$ cat src/rtl/execute.sv
// Execute stage: ALU, branch resolution with wrong-path squash, and a
// shift-add MULTU unit writing HI/LO that stalls upstream while busy.
module execute #(
    parameter int MUL_CYCLES = 32
) (
    input  logic        clk,
    input  logic        rst,
    input  logic [31:0] id_ex_npc,
    input  logic [31:0] id_ex_rdata1,
    input  logic [31:0] id_ex_rdata2,
    input  logic [31:0] id_ex_sign_ext_imm,
    input  logic [4:0]  id_ex_rt,
    input  logic [4:0]  id_ex_rd,
    input  logic [1:0]  id_ex_alu_op,
    input  logic        id_ex_alu_src,
    input  logic        id_ex_reg_dst,
    input  logic        id_ex_branch,
    input  logic        id_ex_mem_read,
    input  logic        id_ex_mem_write,
    input  logic [1:0]  id_ex_ctl_wb,
    output logic        ex_stall,
    output logic        ex_mem_pc_src,
    output logic [31:0] ex_mem_npc,
    output logic [31:0] ex_mem_alu_result,
    output logic        ex_mem_zero,
    output logic [31:0] ex_mem_rdata2,
    output logic [4:0]  ex_mem_write_reg,
    output logic        ex_mem_branch,
    output logic        ex_mem_mem_read,
    output logic        ex_mem_mem_write,
    output logic [1:0]  ex_mem_ctl_wb
);
    localparam int CW = (MUL_CYCLES > 1) ? $clog2(MUL_CYCLES) : 1;
    localparam logic [CW-1:0] LAST = CW'(MUL_CYCLES - 1);

    typedef enum logic {IDLE, BUSY} mul_state_t;

    mul_state_t  state, state_nxt;
    logic [1:0]  squash_cnt;
    logic [CW-1:0] mul_cnt;
    logic [63:0] mul_acc, mul_acc_nxt, mul_mcand;
    logic [31:0] mul_mplier;
    logic [31:0] hi, lo;
    logic        mul_start, mul_done;

    logic [5:0]  funct;
    logic [31:0] op_b, alu_result;
    logic        valid, is_multu, zero, keep;

    assign funct    = id_ex_sign_ext_imm[5:0];
    assign op_b     = id_ex_alu_src ? id_ex_sign_ext_imm : id_ex_rdata2;
    assign valid    = !ex_mem_pc_src && (squash_cnt == 2'd0);
    assign is_multu = (id_ex_alu_op == 2'b10) && (funct == 6'b011001);
    assign zero     = (alu_result == 32'd0);
    // MULTU never writes a register, so it always leaves EX as a bubble.
    assign keep     = valid && !ex_stall && !is_multu;

    always_comb begin
        alu_result = 32'd0;
        case (id_ex_alu_op)
            2'b00: alu_result = id_ex_rdata1 + op_b;
            2'b01: alu_result = id_ex_rdata1 - op_b;
            2'b10: begin
                case (funct)
                    6'b100000: alu_result = id_ex_rdata1 + op_b;
                    6'b100010: alu_result = id_ex_rdata1 - op_b;
                    6'b100100: alu_result = id_ex_rdata1 & op_b;
                    6'b100101: alu_result = id_ex_rdata1 | op_b;
                    6'b101010: alu_result = {31'd0, $signed(id_ex_rdata1) < $signed(op_b)};
                    6'b010000: alu_result = hi;
                    6'b010010: alu_result = lo;
                    default:   alu_result = 32'd0;
                endcase
            end
            default: alu_result = 32'd0;
        endcase
    end

    assign mul_acc_nxt = mul_acc + (mul_mplier[0] ? mul_mcand : 64'd0);

    always_comb begin
        state_nxt = state;
        mul_start = 1'b0;
        mul_done  = 1'b0;
        ex_stall  = 1'b0;
        case (state)
            IDLE: begin
                if (valid && is_multu) begin
                    state_nxt = BUSY;
                    mul_start = 1'b1;
                    ex_stall  = 1'b1;
                end
            end
            BUSY: begin
                // Last step releases the stall so the next instruction enters EX
                // on the same edge that HI/LO are written.
                if (mul_cnt == LAST) begin
                    state_nxt = IDLE;
                    mul_done  = 1'b1;
                end else begin
                    ex_stall  = 1'b1;
                end
            end
            default: state_nxt = IDLE;
        endcase
    end

    always_ff @(posedge clk or posedge rst) begin
        if (rst) begin
            state      <= IDLE;
            mul_cnt    <= '0;
            mul_acc    <= 64'd0;
            mul_mcand  <= 64'd0;
            mul_mplier <= 32'd0;
            hi         <= 32'd0;
            lo         <= 32'd0;
        end else begin
            state <= state_nxt;
            if (mul_start) begin
                mul_mcand  <= {32'd0, id_ex_rdata1};
                mul_mplier <= id_ex_rdata2;
                mul_acc    <= 64'd0;
                mul_cnt    <= '0;
            end else if (state == BUSY) begin
                mul_acc    <= mul_acc_nxt;
                mul_mcand  <= mul_mcand << 1;
                mul_mplier <= mul_mplier >> 1;
                mul_cnt    <= mul_cnt + CW'(1);
                if (mul_done) begin
                    hi <= mul_acc_nxt[63:32];
                    lo <= mul_acc_nxt[31:0];
                end
            end
        end
    end

    // Kills the ID and IF instructions that follow the EX slot already dropped
    // while ex_mem_pc_src is high.
    always_ff @(posedge clk or posedge rst) begin
        if (rst) begin
            squash_cnt <= 2'd0;
        end else if (ex_mem_pc_src) begin
            squash_cnt <= 2'd2;
        end else if (squash_cnt != 2'd0) begin
            squash_cnt <= squash_cnt - 2'd1;
        end
    end

    always_ff @(posedge clk or posedge rst) begin
        if (rst) begin
            ex_mem_pc_src     <= 1'b0;
            ex_mem_npc        <= 32'd0;
            ex_mem_alu_result <= 32'd0;
            ex_mem_zero       <= 1'b0;
            ex_mem_rdata2     <= 32'd0;
            ex_mem_write_reg  <= 5'd0;
            ex_mem_branch     <= 1'b0;
            ex_mem_mem_read   <= 1'b0;
            ex_mem_mem_write  <= 1'b0;
            ex_mem_ctl_wb     <= 2'd0;
        end else begin
            ex_mem_pc_src     <= keep && id_ex_branch && zero;
            ex_mem_npc        <= id_ex_npc + {id_ex_sign_ext_imm[29:0], 2'b00};
            ex_mem_alu_result <= alu_result;
            ex_mem_zero       <= zero;
            ex_mem_rdata2     <= id_ex_rdata2;
            ex_mem_write_reg  <= id_ex_reg_dst ? id_ex_rd : id_ex_rt;
            ex_mem_branch     <= keep && id_ex_branch;
            ex_mem_mem_read   <= keep && id_ex_mem_read;
            ex_mem_mem_write  <= keep && id_ex_mem_write;
            ex_mem_ctl_wb     <= keep ? id_ex_ctl_wb : 2'd0;
        end
    end
endmodule

$ cat config.mk
export PLATFORM = asap7
export DESIGN_NAME = execute
export DESIGN_NICKNAME = d
export VERILOG_FILES = /design/src/rtl/execute.sv
export SDC_FILE = /design/constraint.sdc
export NUM_CORES = 1
export LEC_CHECK = 0
export BUFFER_PORTS_ARGS = -buffer_cell BUFx2_ASAP7_75t_R
export CORE_MARGIN = 2
export CORE_UTILIZATION = 38
export CORNER = TC
export DETAILED_ROUTE_END_ITERATION = 10
export PLACE_DENSITY_LB_ADDON = 0.2
export SETUP_SLACK_MARGIN = 20.0
export SYNTH_ARGS = -nofsm -noshare
export SYNTH_HDL_FRONTEND = slang
export SYNTH_SLANG_ARGS = --single-unit
$ cat constraint.sdc
# times in ps, capacitances in fF
create_clock -name clk -period 2890 [get_ports clk]
set_input_delay 722.5 -clock clk [delete_from_list [all_inputs] [get_ports clk]]
set_output_delay 722.5 -clock clk [all_outputs]
set_load 2 [all_outputs]
# Word-level counts from Yosys, hierarchy flattened
# Cells that the tools add are included.
[word_totals]
elab_cells = 81
out_inout_bits = 109
regBits = 340
input_bits = 149
[classes]
eq_ne = 11
n_bitwise = 4
mux = 22
n_lt_le_gt_ge = 1
n_reduce_logical = 19
add_sub_neg = 6
[op_table]
columns = ["cell", "n"]
rows = [
  ["$mux W64", 5],
  ["$pmux W32 S7", 1],
  ["$mux W32", 3],
  ["$pmux W32 S3", 1],
  ["$add A32 B32 Y32", 2],
  ["$add A64 B64 Y64", 1],
  ["$and A32 B32 Y32", 1],
  ["$logic_not A32 Y1", 1],
  ["$lt A32 B32 Y1", 1],
  ["$or A32 B32 Y32", 1],
  ["$sub A32 B32 Y32", 1],
  ["$eq A6 B6 Y1 const B", 5],
  ["$eq A6 B5 Y1 const B", 3],
  ["$mux W5", 3],
  ["$logic_and A1 B1 Y1", 9],
  ["$mux W2", 3],
  ["$reduce_bool A2 Y1", 3],
  ["$add A5 B1 Y5 const B", 1],
  ["$eq A5 B5 Y1 const B", 1],
  ["$mux W1", 5],
  ["$logic_not A2 Y1", 2],
  ["$logic_not A1 Y1", 3],
  ["$reduce_and A3 Y1", 1],
  ["$eq A2 B1 Y1 const B", 1],
  ["4 further kinds", 5],
]

# Longest topological paths before layout
[logic_depth]
depth_word = 10
mapped_depth = 26
ltp_nobuf = 22

# Least setup slack after synthesis
# No wires, ideal clock.
[synth_timing]
path_type = "input port to output port"
start = "in id_ex_sign_ext_imm[0]"
end = "out ex_stall"
setup_slack_ps = 1192.1
path_stages = 8
t_arrival_ps = 975.4
path_buffers = 4
required_ps = 2167.5
cell_sequence = "BUFx2 -> BUFx2 -> BUFx2 -> AND3x1 -> AND5x1 -> BUFx2 -> AO21x1 -> AND2x2"
[synth_via]
elab_chain_cells = 5
[synth_lines]
columns = ["element", "line_no", "rtl"]
rows = [
  ["start, declared", "11", "input logic [31:0] id_ex_sign_ext_imm,"],
  ["$eq A6 B5 Y1", "53", "assign is_multu = (id_ex_alu_op == 2'b10) && (funct == 6'b011001);"],
  ["$logic_and A1 B1 Y1", "53", ""],
  ["$logic_and A1 B1 Y1", "88", "if (valid && is_multu) begin"],
  ["$mux W1", "88", ""],
  ["$pmux W1 S2", "86", "case (state)"],
  ["end, declared", "21", "output logic ex_stall,"],
]
# No other way between the ends.

# Worst setup path after layout
[layout_timing]
start = "in id_ex_alu_op[0]"
end = "out ex_stall"
[layout_via]
elab_chain_cells = 5
[layout_lines]
columns = ["element", "line_no", "rtl"]
rows = [
  ["start, declared", "14", "input logic [1:0] id_ex_alu_op,"],
  ["$eq A2 B2 Y1", "53", ""],
  ["$logic_and A1 B1 Y1", "53", ""],
  ["$logic_and A1 B1 Y1", "88", ""],
  ["$mux W1", "88", ""],
  ["$pmux W1 S2", "86", ""],
]
# No other way between the ends.

==> out/metrics.csv <==
stage;metric;value;unit
outcome;outcome;complete, no violations;
clock_tree;post-cts resize count;0;
power_and_ir_drop;maximum VDD drop;1030;µV
yosys;Mapped Area;418;µm²
run;MaxCap Viol Count;0;
drt;DR iter-0 viols;775;
clock_tree;clock sink total;340;
finish;nets@finish;3799;
timing;minimum clock period;1699;ps
global_routing;global-route wire length before repair;17.1;mm
die;Core ar.;0.00109;mm²
drt;drt wl/cell;2.97;µm
yosys;sequential fraction of the synthesis area;0.309;
die;Die ar.;0.00138;mm²
power_and_ir_drop;clock share of power;0.121;
global_routing;gr usage total;0.0984;
drt;Via density;8.02;
placed_design;gpl congestion;0.625;
setup_path;critical path arrival;976;ps
clock_tree;H-tree depth;1;
timing;# setup viols final;0;
setup_path;Worst setup SP type;input port;
finish;largest registers;mul_acc (64), mul_mcand (64);
drt;DRC viols;0;
yosys;top_reg_cell synth;DFFASRHQNx1;
die;Die H;37.1;µm
yosys;asr flop ratio synth;1.00;
yosys;Syn Area/Cell;0.130;µm²
power_and_ir_drop;switching share of total power;0.428;
die;Die Wd;37.1;µm
finish;layout cell share with drive strength beyond 1;0.367;
global_routing;pin count of the biggest net entering global routing;132;
die;# IOs;258;
timing;RSZ-0062 raised after global routing;false;
setup_path;Worst Path Required;2168;ps
worst_hold_path;hold_sp;mul_mplier[7];
power_and_ir_drop;Seq pwr share;0.249;
setup_path;Max FO, Critical Path;9;
timing;Tcrit/Tclk final;0.588;
die;# rows;122;
finish;n_diodes;0;
global_routing;vias in the first global route;27168;
setup_path;FF-to-FF Start;mul_mplier[0];
drt;Total Wirelength;11.8;mm
global_routing;total congestion overflow;0;
clock_tree;clock latency on the worst-skew pair;98;ps
setup_path;Crit. Startpoint;id_ex_alu_op[0];
drt;DR pass1 iterations;4;
drt;remaining antenna violation count;0;
finish;area grow syn2layout;9.28;%
timing;Fin Setup TNS;0;ps
timing;Achievable Freq;589;MHz
yosys;Mapped Cells;3202;
placed_design;port bufs;257;
timing;slew margin rel.;0.0598;
clock_tree;hold buffer count at cts;0;
clock_tree;Clk Tree Root Cell;BUFx8;
power_and_ir_drop;combinational share of power;0.630;
clock_tree;Clk pin slew, worst setup/hold paths;23;ps
clock_tree;clock buffer depth;3;
placed_design;Post-DP HPWL;9.09;mm
power_and_ir_drop;Net Sw Power;396;µW
timing;final hold slack;50.5;ps
power_and_ir_drop;Leakage;329;nW
timing;Final Max Tran Viols;0;
worst_hold_path;HP Class;reg -> reg;
clock_tree;TritonCTS buffer count;22;
power_and_ir_drop;power per cell area;2030;mW/mm²
setup_path;Worst setup EP type;primary output;
timing;actual slew at the worst max-slew pin;301;ps
yosys;Seq cells post-synth;340;
clock_tree;Setup Fix Bufs, Post-CTS;0;
power_and_ir_drop;Pint;529;µW
drt;vias after detailed routing;31789;
die;Initial Util;0.384;
finish;most frequent cells in the layout;340 x DFFASRHQNx1, 340 x TIEHIx1, 337 x AO21x1, 308 x INVx1, 277 x AND2x2;
clock_tree;TritonCTS clock tree;built;
setup_path;kind of critical path;in -> out;
yosys;synth warn;1;
yosys;Yosys cell types;45;
timing;Hold Violations, Final;0;
timing;skew final;9.70;ps
path summary, 6_finish.rpt:
path / end / slack (ps) / cells past startpoint
setup / recovery: ex_stall / 1192 / 8
hold / removal: mul_mplier[6] / 50 / 1
setup reg to reg: hi[31] / 2122 / 15
hold reg to reg: mul_mplier[6] / 50 / 1
max in group asynchronous: ex_mem_npc[14] / 1942 / 4
min in group asynchronous: ex_mem_npc[0] / 634 / 2
final cells by class:
| class | instances | area [µm²] |
|---|---|---|
| Fill cell | 5804 | 632 |
| Multi-Input combinational cell | 2345 | 260 |
| Sequential cell | 340 | 129 |
| Timing Repair Buffer | 282 | 21.4 |
| Tie cell | 340 | 14.9 |
| Inverter | 312 | 13.8 |
| Tap cell | 306 | 8.92 |
| Clock buffer | 29 | 7.71 |
| Clock inverter | 10 | 0.860 |
synth_stat cells, types with 89 or more instances:
cell / n / share of area
AND2x2: 277 / 0.058
AND3x1: 113 / 0.024
AO21x1: 337 / 0.071
AOI21x1: 116 / 0.032
BUFx2: 199 / 0.035
DFFASRHQNx1: 340 / 0.31
INVx1: 310 / 0.032
MAJx2: 141 / 0.044
NAND2x1: 145 / 0.030
NOR2x1: 191 / 0.040
OA211x2: 125 / 0.035
OAI21x1: 105 / 0.029
XNOR2x2: 183 / 0.070
XOR2x2: 89 / 0.034
power groups by stage:
stage / logic (mW) / registers, mW / clock network [mW]
floorplan: 0.532 / 0.208 / 0
finish: 0.583 / 0.231 / 0.112
detailed placement: 0.579 / 0.233 / 0
global route: 0.608 / 0.234 / 0.118
CTS: 0.580 / 0.230 / 0.113
global placement: 0.578 / 0.233 / 0
per-stage QoR:
step / area, µm² / util / instances / setup slack (ps) / power [mW]
2_1_floorplan: 432 / - / 3541 / 1192 / 0.740
3_3_place_gp: 448 / 0.411 / 3925 / 1199 / 0.811
3_5_place_dp: 448 / 0.411 / 3925 / 1196 / 0.812
4_1_cts: 456 / 0.419 / 3964 / 1195 / 0.924
5_1_grt: 456 / 0.419 / 3964 / 1185 / 0.960
6_report: 456 / 0.419 / 3964 / 1192 / 0.925
worst max-delay path, stage by stage:
cell,delay [ps]
BUFx2,23
INVx1,23
AND2x2,48
AND3x1,30
AND5x1,45
AO21x1,28
AND2x2,29
BUFx2,24
per-layer routing:
metal / GRT usage / wire length [µm] / vias up
M1: - / - / 11498
M2: 0.241 / 4720 / 18237
M3: 0.191 / 5460 / 1752
M4: 0.0244 / 1090 / 302
M5: 0.0249 / 490 / 0
M6: 0 / 0 / 0
M7: 0 / 0 / -
logic make-up (layout without fill, tap and decap cells):
| group | after synthesis | in the layout | share of synthesized area |
|---|---|---|---|
| AO/OA/AOI/OAI | 959 | 959 | 0.262 |
| XOR/XNOR | 273 | 273 | 0.105 |
| adder cells (fa/ha/maj) | 148 | 148 | 0.0477 |
| buffers and inverters | 516 | 633 | 0.0689 |
| flip-flops | 340 | 340 | 0.309 |
| other | 1 | 340 | 0.000105 |
| AND/OR/NAND/NOR | 965 | 965 | 0.208 |
Note: power is estimated with default switching activity, not from simulation.
